==> src/rtl/regfile_param.sv <==
// Parametrised 2-read/1-write register file with a one-entry-per-cycle clear sweep.
// Define REGFILE_BYPASS_EN to forward the WB write data to same-cycle reads.
module regfile_param #(
    parameter int DATA_W   = 32,
    parameter int ADDR_W   = 5,
    parameter int NREG     = 32,
    parameter int ZERO_REG = 1
) (
    input  logic              CLK,
    input  logic              RSTn,
    input  logic [ADDR_W-1:0] A1,
    input  logic [ADDR_W-1:0] A2,
    input  logic [ADDR_W-1:0] A3,
    input  logic [DATA_W-1:0] WD,
    input  logic              RegWriteW,
    input  logic              Clear,
    output logic [DATA_W-1:0] RD1,
    output logic [DATA_W-1:0] RD2,
    output logic              Busy
);
    localparam int                IDX_W    = (NREG > 1) ? $clog2(NREG) : 1;
    localparam logic [ADDR_W:0]   NREG_EXT = (ADDR_W + 1)'(NREG);
    localparam logic [ADDR_W-1:0] LAST_IDX = ADDR_W'(NREG - 1);

    typedef enum logic {SWEEP, IDLE} state_t;

    state_t            state_q, state_d;
    logic [ADDR_W-1:0] idx_q, idx_d;
    logic              busy_q, busy_d;
    logic              wr_legal;

    logic [DATA_W-1:0] mem [NREG];

    logic [1:0][ADDR_W-1:0] rd_addr;
    logic [1:0][DATA_W-1:0] rd_data;

    // An address is "live" when it names an implemented, writable register.
    function automatic logic addr_live(input logic [ADDR_W-1:0] a);
        return ({1'b0, a} < NREG_EXT) && !((ZERO_REG != 0) && (a == '0));
    endfunction

    assign wr_legal = (state_q == IDLE) && RegWriteW && addr_live(A3);

    always_ff @(posedge CLK or negedge RSTn) begin
        if (!RSTn) begin
            state_q <= SWEEP;
            idx_q   <= '0;
            busy_q  <= 1'b1;
        end else begin
            state_q <= state_d;
            idx_q   <= idx_d;
            busy_q  <= busy_d;
        end
    end

    always_comb begin
        state_d = state_q;
        idx_d   = idx_q;
        busy_d  = busy_q;
        case (state_q)
            SWEEP: begin
                if (idx_q == LAST_IDX) begin
                    state_d = IDLE;
                    idx_d   = '0;
                    busy_d  = 1'b0;
                end else begin
                    idx_d = idx_q + 1'b1;
                end
            end
            IDLE: begin
                if (Clear) begin
                    state_d = SWEEP;
                    idx_d   = '0;
                    busy_d  = 1'b1;
                end
            end
            default: begin
                state_d = SWEEP;
                idx_d   = '0;
                busy_d  = 1'b1;
            end
        endcase
    end

    // Storage has no reset; a write coinciding with Clear lands and is then swept.
    always_ff @(posedge CLK) begin
        if (state_q == SWEEP) begin
            mem[idx_q[IDX_W-1:0]] <= '0;
        end else if (wr_legal) begin
            mem[A3[IDX_W-1:0]] <= WD;
        end
    end

    assign rd_addr = {A2, A1};

    genvar gi;
    generate
        for (gi = 0; gi < 2; gi++) begin : g_rd
            logic [DATA_W-1:0] data;
            always_comb begin
                data = '0;
                if ((state_q == IDLE) && addr_live(rd_addr[gi])) begin
`ifdef REGFILE_BYPASS_EN
                    if (wr_legal && (A3 == rd_addr[gi])) begin
                        data = WD;
                    end else begin
                        data = mem[rd_addr[gi][IDX_W-1:0]];
                    end
`else
                    data = mem[rd_addr[gi][IDX_W-1:0]];
`endif
                end
            end
            assign rd_data[gi] = data;
        end
    endgenerate

    assign RD1  = rd_data[0];
    assign RD2  = rd_data[1];
    assign Busy = busy_q;
endmodule

==> config.mk <==
export PLATFORM = asap7
export DESIGN_NAME = regfile_param
export DESIGN_NICKNAME = d
export VERILOG_FILES = /design/src/rtl/regfile_param.sv
export SDC_FILE = /design/constraint.sdc
export NUM_CORES = 1
export LEC_CHECK = 0
export ABC_AREA = 1
export BUFFER_PORTS_ARGS = -buffer_cell BUFx2_ASAP7_75t_R
export CORE_MARGIN = 1.5
export CORE_UTILIZATION = 69
export CORNER = TC
export CTS_BUF_LIST = BUFx8_ASAP7_75t_R BUFx16f_ASAP7_75t_R
export DETAILED_ROUTE_END_ITERATION = 10
export PLACE_DENSITY = 0.95
export SYNTH_ARGS = -nofsm -noshare
export SYNTH_HDL_FRONTEND = slang
export SYNTH_SLANG_ARGS = --single-unit
==> constraint.sdc <==
# times in ps, capacitances in fF
create_clock -name CLK -period 517 [get_ports CLK]
set_input_delay 0 -clock CLK [delete_from_list [all_inputs] [get_ports CLK]]
set_output_delay 0 -clock CLK [all_outputs]
set_load 2 [all_outputs]
==> asap7_excerpts/config.mk <==
# Some lines of asap7/config.mk
# The design's config.mk overrides what is set with ?=.
export DONT_USE_CELLS          = *x1p*_ASAP7* *xp*_ASAP7*
export DONT_USE_CELLS          += SDF* ICG*
export PLACE_DENSITY ?= 0.60
export MIN_ROUTING_LAYER       ?= M2
export MIN_CLK_ROUTING_LAYER   ?= M4
export MAX_ROUTING_LAYER       ?= M7
==> asap7_excerpts/tech.lef <==
# Some lines of asap7/lef/asap7_tech_1x_201209.lef
LAYER M2
  TYPE ROUTING ;
  DIRECTION HORIZONTAL ;
  WIDTH 0.018 ;
  PITCH 0.045 0.036 ;
END M2
LAYER M3
  TYPE ROUTING ;
  DIRECTION VERTICAL ;
  PITCH 0.036 ;
  WIDTH 0.018 ;
END M3
LAYER M4
  TYPE ROUTING ;
  DIRECTION HORIZONTAL ;
  PITCH 0.048 ;
  WIDTH 0.024 ;
END M4
LAYER M5
  TYPE ROUTING ;
  DIRECTION VERTICAL ;
  PITCH 0.048 ;
  WIDTH 0.024 ;
END M5
LAYER M6
  TYPE ROUTING ;
  DIRECTION HORIZONTAL ;
  PITCH 0.064 ;
  WIDTH 0.032 ;
END M6
LAYER M7
  TYPE ROUTING ;
  DIRECTION VERTICAL ;
  PITCH 0.064 ;
  WIDTH 0.032 ;
  TYPE ROUTING ;
  DIRECTION VERTICAL ;
END M7
# Some lines of asap7/lef/asap7sc7p5t_28_R_1x_220121a.lef
SITE asap7sc7p5t
  CLASS CORE ;
  SIZE 0.054 BY 0.270 ;
END asap7sc7p5t
==> asap7_excerpts/setRC.tcl <==
# Some lines of asap7/setRC.tcl
# Resistance in kohm and capacitance in fF, per um of wire. Final timing uses extracted values instead.
set_layer_rc -layer M2 -resistance 4.62311E-02 -capacitance 1.84542E-01
set_layer_rc -layer M3 -resistance 3.63251E-02 -capacitance 1.53955E-01
set_layer_rc -layer M4 -resistance 2.03083E-02 -capacitance 1.89434E-01
set_layer_rc -layer M5 -resistance 1.93005E-02 -capacitance 1.71593E-01
set_layer_rc -layer M6 -resistance 1.18619E-02 -capacitance 1.76146E-01
set_layer_rc -layer M7 -resistance 1.25311E-02 -capacitance 1.47030E-01
set_wire_rc -signal -resistance 3.23151E-02 -capacitance 1.73323E-01
set_wire_rc -clock -resistance 5.13971E-02 -capacitance 1.44549E-01
==> asap7_excerpts/cells.lib <==
/* Parts of the Liberty data used for synthesis and timing (excerpt, values as in the source).
   Cells: for some kinds of gate, the type with the most instances after synthesis of run 1. Some
   cells of the worst setup path after layout of run 1 are included. Some of that path's arcs have
   their delay table, in full. The other tables are samples, cut to their first index points. All
   files have the units and conditions of the first. Other cells, attributes and tables are omitted.
   */
/* asap7/lib/NLDM/asap7sc7p5t_INVBUF_RVT_TT_nldm_220122.lib.gz */
library (asap7sc7p5t_INVBUF_RVT_TT_nldm_211120) {
  delay_model : table_lookup;
  capacitive_load_unit (1,ff);
  leakage_power_unit : "1pW";
  time_unit : "1ps";
  voltage_unit : "1V";
  nom_temperature : 25;
  nom_voltage : 0.7;
  operating_conditions (PVT_0P7V_25C) {
    process : 1;
    temperature : 25;
    voltage : 0.7;
  }
  lu_table_template (delay_template_7x7_x1) {
    variable_1 : input_net_transition;
    variable_2 : total_output_net_capacitance;
  }
  cell (BUFx24_ASAP7_75t_R) {
    area : 0.4374;
    pin (Y) {
      direction : output;
      function : "A";
      max_capacitance : 1474.56;
      timing () {
        related_pin : "A";
        timing_sense : positive_unate;
        timing_type : combinational;
        cell_fall (delay_template_7x7_x1) {
          index_1 ("5, 10, 20, 40, 80, 160, 320");
          index_2 ("23.04, 46.08, 92.16, 184.32, 368.64, 737.28, 1474.56");
          values ( \
            "27.6257, 32.8015, 41.7679, 58.3218, 90.4972, 154.448, 282.201", \
            "29.5122, 34.6494, 43.577, 60.1877, 92.3288, 156.365, 284.074", \
            "33.0749, 38.2496, 47.2274, 63.7772, 95.9664, 159.92, 287.655", \
            "40.3835, 45.5676, 54.557, 71.0501, 103.202, 167.134, 294.878", \
            "51.9473, 57.3235, 66.4244, 83.1014, 115.293, 179.251, 306.961", \
            "68.1914, 73.9716, 83.4696, 100.399, 132.6, 196.875, 324.333", \
            "90.1594, 96.4879, 106.558, 124.016, 156.633, 220.908, 348.099" \
          );
        }
      }
    }
    pin (A) {
      direction : input;
      capacitance : 2.35026;
    }
  }
  cell (INVx1_ASAP7_75t_R) {
    area : 0.04374;
    leakage_power () {
      value : 51.1588;
    }
    pin (Y) {
      direction : output;
      function : "!A";
      max_capacitance : 46.08;
    }
    pin (A) {
      direction : input;
      capacitance : 0.619928;
    }
  }
}
/* asap7/lib/NLDM/asap7sc7p5t_OA_RVT_TT_nldm_211120.lib.gz */
library (asap7sc7p5t_OA_RVT_TT_nldm_211120) {
  power_lut_template (power_template_7x7_x1) {
    variable_1 : input_transition_time;
    variable_2 : total_output_net_capacitance;
  }
  cell (OAI21x1_ASAP7_75t_R) {
    area : 0.11664;
    leakage_power () {
      value : 140.085;
    }
    pin (Y) {
      direction : output;
      function : "(!A1 * !A2) + (!B)";
      max_capacitance : 46.08;
      internal_power () {
        related_pin : "B";
        when : "(!A1 * A2)";
        rise_power (power_template_7x7_x1) {
          index_1 ("5, 10");
          index_2 ("0.72, 1.44");
          values ( \
            "0.340016, 0.343668", \
            "0.330112, 0.336726" \
          );
        }
      }
    }
    pin (A1) {
      direction : input;
      capacitance : 1.1124;
    }
    pin (A2) {
      direction : input;
      capacitance : 0.952497;
    }
    pin (B) {
      direction : input;
      capacitance : 1.25069;
    }
  }
}
/* asap7/lib/NLDM/asap7sc7p5t_SEQ_RVT_TT_nldm_220123.lib */
library (asap7sc7p5t_SEQ_RVT_TT_nldm_220123) {
  power_lut_template (passive_power_template_7x1) {
    variable_1 : input_transition_time;
  }
  cell (DFFHQNx1_ASAP7_75t_R) {
    area : 0.2916;
    leakage_power () {
      value : 229.737;
    }
    pin (QN) {
      direction : output;
      function : "IQN";
      max_capacitance : 46.08;
    }
    pin (CLK) {
      direction : input;
      capacitance : 0.474736;
      internal_power () {
        when : "(!D * !QN)";
        fall_power (passive_power_template_7x1) {
          index_1 ("5, 10");
          values ( \
            "0.573837, 0.570405" \
          );
        }
      }
    }
    pin (D) {
      direction : input;
      capacitance : 0.558822;
    }
    ff (IQN,IQNN) {
      clocked_on : "CLK";
      next_state : "!D";
    }
  }
}
/* asap7/lib/NLDM/asap7sc7p5t_SIMPLE_RVT_TT_nldm_211120.lib.gz */
library (asap7sc7p5t_SIMPLE_RVT_TT_nldm_211120) {
  lu_table_template (delay_template_7x7_x1) {
    variable_1 : input_net_transition;
    variable_2 : total_output_net_capacitance;
  }
  cell (NAND2x1_ASAP7_75t_R) {
    area : 0.08748;
    leakage_power () {
      value : 91.2355;
    }
    pin (Y) {
      direction : output;
      function : "(!A) + (!B)";
      max_capacitance : 46.08;
    }
    pin (A) {
      direction : input;
      capacitance : 0.990183;
    }
    pin (B) {
      direction : input;
      capacitance : 0.990331;
    }
  }
  cell (NAND3x1_ASAP7_75t_R) {
    area : 0.16038;
    pin (Y) {
      direction : output;
      function : "(!A) + (!B) + (!C)";
      max_capacitance : 46.08;
      timing () {
        related_pin : "B";
        timing_sense : negative_unate;
        timing_type : combinational;
        cell_rise (delay_template_7x7_x1) {
          index_1 ("5, 10, 20, 40, 80, 160, 320");
          index_2 ("0.72, 1.44, 2.88, 5.76, 11.52, 23.04, 46.08");
          values ( \
            "12.3234, 15.3164, 21.1702, 32.6901, 55.561, 101.197, 192.364", \
            "13.9522, 16.9927, 22.8846, 34.4441, 57.318, 102.925, 194.118", \
            "17.5412, 20.597, 26.4551, 37.9972, 61.0096, 106.572, 197.652", \
            "23.6048, 27.4735, 33.9196, 45.5237, 68.3281, 114.505, 205.377", \
            "32.4495, 37.5574, 46.3341, 60.4061, 83.6581, 129.042, 219.714", \
            "45.3231, 52.1617, 63.9104, 83.2583, 112.922, 159.861, 249.622", \
            "64.6074, 73.8031, 90.1958, 115.506, 156.452, 217.537, 311.39" \
          );
        }
      }
    }
    pin (A) {
      direction : input;
      capacitance : 1.29358;
    }
    pin (B) {
      direction : input;
      capacitance : 1.26033;
    }
    pin (C) {
      direction : input;
      capacitance : 1.208;
    }
  }
  cell (NOR3x1_ASAP7_75t_R) {
    area : 0.16038;
    pin (Y) {
      direction : output;
      function : "(!A * !B * !C)";
      max_capacitance : 46.08;
      timing () {
        related_pin : "B";
        timing_sense : negative_unate;
        timing_type : combinational;
        cell_fall (delay_template_7x7_x1) {
          index_1 ("5, 10, 20, 40, 80, 160, 320");
          index_2 ("0.72, 1.44, 2.88, 5.76, 11.52, 23.04, 46.08");
          values ( \
            "10.6063, 13.0964, 17.841, 27.3242, 46.1168, 83.6237, 158.451", \
            "12.1447, 14.6416, 19.5452, 28.9939, 47.8134, 85.2192, 160.204", \
            "15.4353, 18.0565, 22.9259, 32.4768, 51.2907, 88.6378, 163.475", \
            "20.5131, 23.8804, 29.8955, 39.6592, 58.2415, 95.7397, 170.391", \
            "27.4374, 32.2377, 39.9332, 52.6489, 72.6592, 110.449, 184.818", \
            "37.5219, 43.7887, 54.1306, 71.5262, 98.3457, 139.442, 213.915", \
            "52.1213, 60.4333, 74.5991, 97.9154, 134.001, 188.641, 271.964" \
          );
        }
      }
    }
    pin (A) {
      direction : input;
      capacitance : 1.31584;
    }
    pin (B) {
      direction : input;
      capacitance : 1.27821;
    }
    pin (C) {
      direction : input;
      capacitance : 1.2352;
    }
  }
}
**Yosys cells after proc, flatten, opt, wreduce, memory -nomap -nowiden**

Memory sizes are Yosys's and may differ from the RTL's.
Cells that the tools add are included.

- Flip-flop bits (word level): 7
- Memory bits (writable): 1024
- Input bits: 51
- Output and inout port bits: 65
- Word-level logic and storage cells: 39
- Memories kept: 1

- Add/sub/neg operators: 1
- Equality and inequality tests: 3
- Multiplexer cells: 18
- Bitwise gates (word level): 1
- Reduce and logical (&&, ||, !) cells: 12

Memories:

| memory | words | bits a word | rd ports | clocked after memory_dff | wr ports | RTL line | text |
|---|---|---|---|---|---|---|---|
| mem | 32 | 32 | 2 | 0 | 1 | 32 | `logic [DATA_W-1:0] mem [NREG];` |

Operator list:

| cell | count |
|---|---|
| 32-bit 2-to-1 mux | 3 |
| 32-bit OR reduction | 1 |
| 5-bit zero test | 3 |
| 5-bit 2-to-1 mux | 3 |
| 5-bit one-hot mux with 2 select lines | 1 |
| 1-bit 2-to-1 mux | 9 |
| 5-bit by 1-bit adder with 5-bit output (second input constant) | 1 |
| 5-bit equality test (second input constant) | 1 |
| 1-bit logical AND | 4 |
| 2-bit inequality test (second input constant) | 2 |
| 1-bit one-hot mux with 2 select lines | 2 |
| 1-bit zero test | 3 |
| 2-bit AND reduction | 1 |
| 1-bit NOT | 1 |

**Logic depth before layout (Yosys ltp)**

Gate-level depths: netlist of run 1.

- Depth after elaboration: 8
- Gate-level depth with buffers: 13
- Depth with buffers taken out: 11

**Worst setup path before layout of run 1**

OpenSTA, ideal clock, no wires.

- Path type: reg2reg
- Start point: register state_q
- End point: memory mem[0][0]
- Setup time: 19.1 ps
- Arrival time: 328.4 ps
- Required time: 497.9 ps
- Setup slack: 169.5 ps
- Cell stages (with the launch flop): 12
- Path buffers: 3
- Clock period less this slack: 347.5 ps
- Cell sequence: DFFASRHQNx1 -> BUFx6f -> NOR2x2 -> INVx1 -> AOI21x1 -> BUFx6f -> NAND2x1 -> NAND2x2 -> NOR2x2 -> BUFx3 -> NAND2x1 -> AND2x2

- Longest elaborated chain between the ends: 7
- Elaborated cells on any way between the ends: 10
- Classes of those cells: mux: 7; reduce/logical: 3

RTL lines:

| item | RTL line | text |
|---|---|---|
| start: declaration | 27 | `state_t state_q, state_d;` |
| start signal: assignment | 50 | `state_q <= state_d;` |
| 1-bit logical AND (2 in series) | 42 | `assign wr_legal = (state_q == IDLE) && RegWriteW && addr_live(A3);` |
| 1-bit 2-to-1 mux | 89 | `end else if (wr_legal) begin` |
| 1-bit 2-to-1 mux | 87 | `if (state_q == SWEEP) begin` |
| 1-bit 2-to-1 mux (not written as such) | 90 | `mem[A3[IDX_W-1:0]] <= WD;` |
| 32-bit OR reduction (no source line) | - |  |
| 32-bit 2-to-1 mux (no source line), or another cell as far along | - |  |
| end: declaration | 32 |  |

Several ways; a longest one is shown, not always the timed one.

**Worst setup path after layout of run 1**

- Start point: register state_q
- End point: memory mem[18][21]

Same word-level chain as after synthesis.

**Cells and area after synthesis of run 1, for the excerpt's cell types**

Cells by type:

| cell type | count | area of all instances (um^2) |
|---|---|---|
| OAI21x1 | 1500 | 174.960 |
| NAND2x1 | 1153 | 100.864 |
| INVx1 | 1032 | 45.140 |
| DFFHQNx1 | 1024 | 298.598 |
| NAND3x1 | 1000 | 160.380 |
| NOR3x1 | 6 | 0.962 |
| other types (23) | 3633 | 356.554 |
| all cells | 9348 | 1137.459 |

**Worst setup path after layout of run 1, arc by arc**

Loads are pin plus wire capacitance. Wire resistance can move a delay away from a plain table lookup.

- Path type: reg2reg
- Clock arrival at the launching flip-flop: 116.7 ps

Arc by arc:

| cell type | timing arc | transitions | wire delay to the input (ps) | slew at the input (ps) | output load (fF) | cell delay (ps) |
|---|---|---|---|---|---|---|
| DFFASRHQNx1 | CLK->QN | rise->fall | 0.0 | 18.8 | 2.87 | 71.7 |
| BUFx3 | A->Y | fall->fall | 0.1 | 38.3 | 7.46 | 35.5 |
| INVx2 | A->Y | fall->rise | 0.8 | 23.0 | 5.29 | 20.5 |
| AND3x1 | A->Y | rise->rise | 0.8 | 28.7 | 1.21 | 30.7 |
| INVx1 | A->Y | rise->fall | 0.1 | 17.2 | 1.30 | 11.9 |
| OAI21x1 | B->Y | fall->rise | 0.1 | 13.1 | 5.11 | 17.6 |
| NOR3x1 | B->Y | rise->fall | 0.3 | 60.0 | 4.85 | 42.4 |
| BUFx24 | A->Y | fall->fall | 0.4 | 49.8 | 110.73 | 48.8 |
| BUFx10 | A->Y | fall->fall | 53.2 | 171.0 | 46.63 | 73.4 |
| NAND3x1 | B->Y | fall->rise | 15.1 | 67.7 | 1.24 | 33.1 |
| NAND2x1 | B->Y | rise->fall | 0.1 | 45.0 | 1.20 | 16.0 |

- Arrival time: 589.3 ps
- Required time: 617.8 ps
- Setup slack: 28.5 ps

==> flow_summary.json, run 1 <==
{
  "fin_skew_ps": 14.5,
  "rr_endpoint": "mem[18][21]",
  "start_kind": "register",
  "wl_per_cell_um": 3.37,
  "r2r-start": "state_q",
  "clock_latency_ps": 119,
  "drt-initial-drc-count": 1966,
  "numCtsBuffers": 56,
  "cp.required_ps": 618,
  "slew_headroom_pct": 19.2,
  "cp.arrival_ps": 589,
  "grt_overflow_total": 0,
  "coreArea_mm2": 0.00163,
  "first_pass_iters": 5,
  "fin_util_pct": 70.7,
  "use_m2_pct": 39.9,
  "dieArea_mm2": 0.00190,
  "synth_seq_cells": 1031,
  "cts.path.max_buffers": 3,
  "fin_crit_ps": 489,
  "synth_top_area_share_pct": 26.3,
  "die_y_um": 43.6,
  "syn-instance-count": 9348,
  "top_usage_layer": "M3",
  "power.leakage_nw": 983,
  "die_w_um": 43.6,
  "path_clk_slew_ps": 20,
  "p_per_area_mw_per_mm2": 10600,
  "final_hold_viol_count": 0,
  "final_cell_mix": "OAI21x1, NAND2x1, INVx1",
  "post_drt_via_cell_ratio": 9.33,
  "grt_max_degree": 142,
  "final_common_cell": "OAI21x1",
  "gr-usage-all-layers_pct": 19.5,
  "critPathMaxFanout": 67,
  "root_buffer": "BUFx8",
  "start_util_pct": 69.7,
  "drive_gt1_share_pct": 16.9,
  "tightest_slew_ps": 258,
  "htreeDepth": 2,
  "gp_congestion": 0.612,
  "wl_mm": 31.8,
  "synth_area_leader_cell": "DFFHQNx1",
  "cts_tree": "built",
  "hold_class": "input port to asynchronous set/reset pin",
  "ys_types": 29,
  "grt.m4_usage_pct": 7.09,
  "p_total_mw": 12.3,
  "rsz0062_at_grt": "no",
  "r2r_cells": 10,
  "diodes": 0,
  "regToRegSetupSlack_ps": 28,
  "critical_path_class": "register to register",
  "ant_nets": 0,
  "synth_ff_type": "DFFHQNx1",
  "setup_tns_ps": 0,
  "m3_usage_pct": 40.9,
  "clock.fmax_mhz": 2050,
  "syn_area_per_cell_um2": 0.122,
  "ys_top_cells_by_area": "DFFHQNx1, OAI21x1, NAND3x1, NAND2x1, AO21x1",
  "grt_pass1_vias": 81753,
  "netlist_area_mm2": 0.00114,
  "area_delta_synth_final_pct": 1.42,
  "place_hpwl_mm": 19.4,
  "io_pins": 116,
  "portBuffers": 115,
  "post-route-period-util_pct": 94.5,
  "std_cell_rows": 149,
  "async_reset_ff_share_pct": 0.679,
  "final_max_slew_viol_count": 0,
  "worst_setup_path_end_kind": "register",
  "ir_drop_mv": 13.0,
  "vias": 88139,
  "nNetsFinal": 9077,
  "ys_seq_area_share_pct": 26.5,
  "cts.sinks": 1031,
  "setup_viol": 0,
  "drc": 0,
  "status": "finished clean",
  "grt_first_pass_wirelength_mm": 46.9,
  "cap_violations": 0,
  "ys.warnings.count": 1
}
## worst max-delay path, cell delays in order, from the launching register on
cell	delay (ps)
DFFASRHQNx1	72
BUFx3	35
INVx2	20
AND3x1	31
INVx1	12
OAI21x1	18
NOR3x1	42
BUFx24	49
BUFx10	73
NAND3x1	33
NAND2x1	16
## timing repair
| action | CTS | global route |
|---|---|---|
| endpoints found under the setup margin | 0 | 0 |
| gates resized for setup | 0 | 0 |
| endpoints found under the hold margin | 669 | 0 |
| hold buffers | 116 | 0 |
| setup buffers | 0 | 0 |
## synth_stat cells (5+ instances only)
cell / count
AOI21x1: 463
OA21x2: 617
BUFx12f: 40
BUFx3: 129
DFFHQNx1: 1024
AND3x1: 55
INVx1: 1032
BUFx4: 38
NAND3x1: 1000
OAI21x1: 1500
AND2x2: 202
OAI22x1: 79
NOR2x1: 285
AOI211x1: 84
NAND2x1: 1153
BUFx4f: 38
BUFx6f: 26
DFFASRHQNx1: 7
BUFx5: 14
AOI221x1: 5
NOR3x1: 6
BUFx2: 687
AO21x1: 841
NOR2x2: 10
## where the power goes
group	leakage (nW)	internal, mW	total, mW	switching (mW)
clock network	35.7	0.895	1.80	0.902
logic	721	1.68	6.72	5.04
registers	226	3.39	3.76	0.377
## state kept, by name, indices dropped and copies added (netlist names)
signal / cells
Busy: 1
idx_q: 5
mem: 1024
state_q: 1
## worst max-delay path by stage
stage,startpoint,endpoint,slack [ps],cells after the start
2_1_floorplan,state_q,mem[0][0],170,11
3_3_place_gp,state_q,mem[29][11],88,11
3_5_place_dp,state_q,mem[17][22],81,11
4_1_cts,state_q,RD1[15],52,7
5_1_grt,state_q,mem[10][11],27,10
6_report,state_q,mem[18][21],28,10
## area by class of cell
class                      instances  area, um^2
multi-input combinational       6304         704
fill                            6372         478
sequential                      1031         301
timing repair buffer             590        67.2
inverter                        1036        46.0
clock buffer                      74        21.4
tap                              373        10.9
clock inverter                    31        2.16
tie                                7       0.306
## metal layers
metal	wire length [um]	up-vias
M1	-	30251
M2	7390	45611
M3	15600	10479
M4	6730	1690
M5	1930	86
M6	97	22
M7	52	-
## cells by family (layout without fill, tap and decap cells)
| group | after synthesis | count (layout) | share of synthesized area, % |
|---|---|---|---|
| AO/OA/AOI/OAI | 3590 | 3590 | 34.5 |
| buffers and inverters | 2012 | 1731 | 11.6 |
| flip-flops | 1031 | 1031 | 26.5 |
| other | 1 | 7 | 0.00385 |
| AND/OR/NAND/NOR | 2714 | 2714 | 27.4 |
## through the flow
| step | instance area (um^2) | worst slack, ps | instances | hold WS (ps) |
|---|---|---|---|---|
| 3_3_place_gp | 1120 | 87.8 | 9225 | 1.01 |
| 4_1_cts | 1150 | 52.0 | 9446 | 0.195 |
| 3_5_place_dp | 1120 | 80.8 | 9225 | 1.25 |
| 6_report | 1150 | 28.5 | 9446 | 5.80 |
| 5_1_grt | 1150 | 27.3 | 9446 | 4.87 |
| 2_1_floorplan | 1140 | 170 | 9354 | -26.7 |
(Power assumes the default switching activity.)
==> run 2: changes to the inputs <==
--- a/config.mk
+++ b/config.mk
@@ -8,4 +8,5 @@
 export ABC_AREA = 1
 export BUFFER_PORTS_ARGS = -buffer_cell BUFx2_ASAP7_75t_R
+export CAP_MARGIN = 20
 export CORE_MARGIN = 1.5
 export CORE_UTILIZATION = 69
==> constraint.sdc (replaced) <==
# times in ps, capacitances in fF
create_clock -name CLK -period 517 [get_ports CLK]
set_input_delay 155.1 -clock CLK [delete_from_list [all_inputs] [get_ports CLK]]
set_output_delay 155.1 -clock CLK [all_outputs]
set_load 2 [all_outputs]
==> run 2 against run 1 <==
Effect of this change: the flow now finishes with violations (setup timing); power is 11% higher; first-iteration DRC count grew 75%; clock skew decreased by 2.7 ps; setup slack got worse by 110 ps; final cell count rose by 6.6%; highest routed layer unchanged; combinational power grew 18%; count of clock-buffer cells in the layout down 3; global-route usage increased by 6.6 points; via count rose by 22%; largest cell class unchanged.
==> flow_summary.json, run 2 (same netlist as run 1, synthesis figures left out) <==
{
  "status": "complete, but fails checks",
  "failed_checks": "setup timing",
  "cts.path.max_buffers": 3,
  "worst_setup_path_end_kind": "primary output",
  "dieArea_mm2": 0.00190,
  "wl_m2_mm": 8.80,
  "area_delta_synth_final_pct": 10.7,
  "p_int_mw": 6.49,
  "ir_drop_mv": 6.74,
  "swShare_pct": 52.3,
  "grt_pass1_vias": 93513,
  "ant_nets": 0,
  "setup_viol": 64,
  "root_buffer": "BUFx8",
  "gr-usage-all-layers_pct": 26.1,
  "drc": 0,
  "cp.arrival_ps": 439,
  "wl_per_cell_um": 4.74,
  "switching_power_mw": 7.12,
  "portBuffers": 115,
  "start_util_pct": 69.7,
  "clockPowerShare_pct": 13.5,
  "fin_crit_ps": 594,
  "die_y_um": 43.6,
  "final_max_slew_viol_count": 0,
  "path_clk_slew_ps": 18,
  "std_cell_rows": 149,
  "dr_wl_m4_mm": 10.3,
  "critical_path_class": "input port to primary output",
  "p_per_area_mw_per_mm2": 10800,
  "drive_gt1_share_pct": 22.4,
  "rsz0062_at_grt": "yes",
  "hold_class": "input port to asynchronous set/reset pin",
  "cts.sinks": 1031,
  "p_total_mw": 13.6,
  "wl_mm": 47.7,
  "htreeDepth": 2,
  "vias": 107404,
  "slew_headroom_pct": 35.6,
  "power_frac_seq_pct": 28.3,
  "numCtsBuffers": 57,
  "power.leakage_nw": 1150,
  "place_hpwl_mm": 23.9,
  "clock_latency_ps": 118,
  "start_kind": "input port",
  "drt-initial-drc-count": 3436,
  "io_pins": 116,
  "grt_overflow_total": 0,
  "cp.required_ps": 362,
  "fin_ws_ps": -76.8,
  "final_hold_viol_count": 0,
  "grt_first_pass_wirelength_mm": 60.2,
  "regToRegSetupSlack_ps": 7,
  "largest_register_ffs": 1024,
  "critPathMostFrequentCell": "NOR2x1",
  "final_common_cell": "OAI21x1",
  "post-route-period-util_pct": 115,
  "nNetsFinal": 9702,
  "setup_tns_ps": -3658,
  "grt_max_degree": 55,
  "gp_congestion": 0.651,
  "fin_skew_ps": 11.8,
  "cpPeakStageDelay_ps": 28,
  "tightest_slew_ps": 206,
  "cts_tree": "built",
  "post_drt_via_cell_ratio": 10.7,
  "coreArea_mm2": 0.00163,
  "cap_violations": 0,
  "path_cells": "BUFx12f > INVx13 > BUFx6f > BUFx12f > BUFx6f > AO21x1 > AO21x1 > NAND2x1 > NOR2x1 > NOR2x1 > OAI21x1 > NOR2x1 > BUFx3",
  "die_w_um": 43.6,
  "crit_slowest_cell": "AO21x1",
  "first_pass_iters": 8,
  "clock.fmax_mhz": 1680,
  "final_cell_mix": "OAI21x1, NAND2x1, INVx1",
  "wl_m3_mm": 20.6,
  "diodes": 0,
  "critPathMaxFanout": 11,
  "p_comb_share_pct": 58.2
}
run 2: cell count changes in the layout (fill, tap and decap cells not counted), moves of 5 or more:
cell,before,now
BUFx3,157,463
BUFx6f,158,399
BUFx2,221,43
BUFx12f,0,167
BUFx4f,1,51
BUFx4,2,27
BUFx16f,58,70
NOR2x1,285,274
NOR2x2,10,21
BUFx24,16,11
INVx4,7,2
run 2: layer usage:
layer	part of all wire [%]	track usage, %	up-vias
M5	15	20.0	645
M3	43	50.0	17653
M6	1.1	1.01	167
M1	-	-	31501
M4	22	13.6	6623
M7	1.1	2.36	-
M2	18	43.9	50815
run 2: timing repair:
item,in CTS,in global routing
hold buffers,0,0
setup endpoints to repair,64,64
cloned,71,32
setup buffers,85,58
resized for setup,461,106
pin swaps,152,158
run 2: path summary, 6_finish.rpt:
path,startpoint,cells past startpoint,endpoint
setup / recovery,A2[1],13,RD2[24]
hold / removal,RSTn,1,idx_q[1]
setup reg to reg,state_q,12,mem[23][30]
hold reg to reg,mem[0][16],1,mem[0][16]
max in group asynchronous,RSTn,1,Busy
min in group CLK,mem[0][16],1,mem[0][16]
run 2: area by class of cell:
class | instances | area (um^2)
Tap cell | 373 | 10.9
Clock buffer | 71 | 21.0
Tie cell | 7 | 0.306
Clock inverter | 35 | 2.48
Sequential cell | 1031 | 301
Timing Repair Buffer | 1209 | 170
Inverter | 1036 | 46.6
Fill cell | 3811 | 372
Multi-Input combinational cell | 6304 | 705
Timing Repair inverter | 5 | 1.02
run 2: power by group through the flow:
stage	logic [mW]	registers [mW]	clock network, mW
2_1_floorplan	5.70	3.80	0
3_3_place_gp	7.03	3.85	0
3_5_place_dp	7.16	3.87	0
4_1_cts	7.36	3.79	1.76
5_1_grt	7.83	3.85	1.84
6_report	7.92	3.86	1.84
run 2: metrics by stage:
stage / cell area [um^2] / hold WS (ps) / std cells / worst slack [ps] / util [%]
2_1_floorplan: 1140 / 51.1 / 9354 / -2.03 / -
4_1_cts: 1250 / 27.5 / 9989 / -46.9 / 76.4
6_report: 1260 / 31.8 / 10071 / -76.8 / 77.2
5_1_grt: 1260 / 27.2 / 10071 / -76.4 / 77.2
3_3_place_gp: 1180 / 52.4 / 9727 / -66.6 / 72.3
3_5_place_dp: 1180 / 53.2 / 9727 / -65.8 / 72.3
run 2: critical path: cells and delay by family:
family / cells / cell delay (ps)
buf+inv: 6 / 127
compound gates: 3 / 67
simple gates: 4 / 69
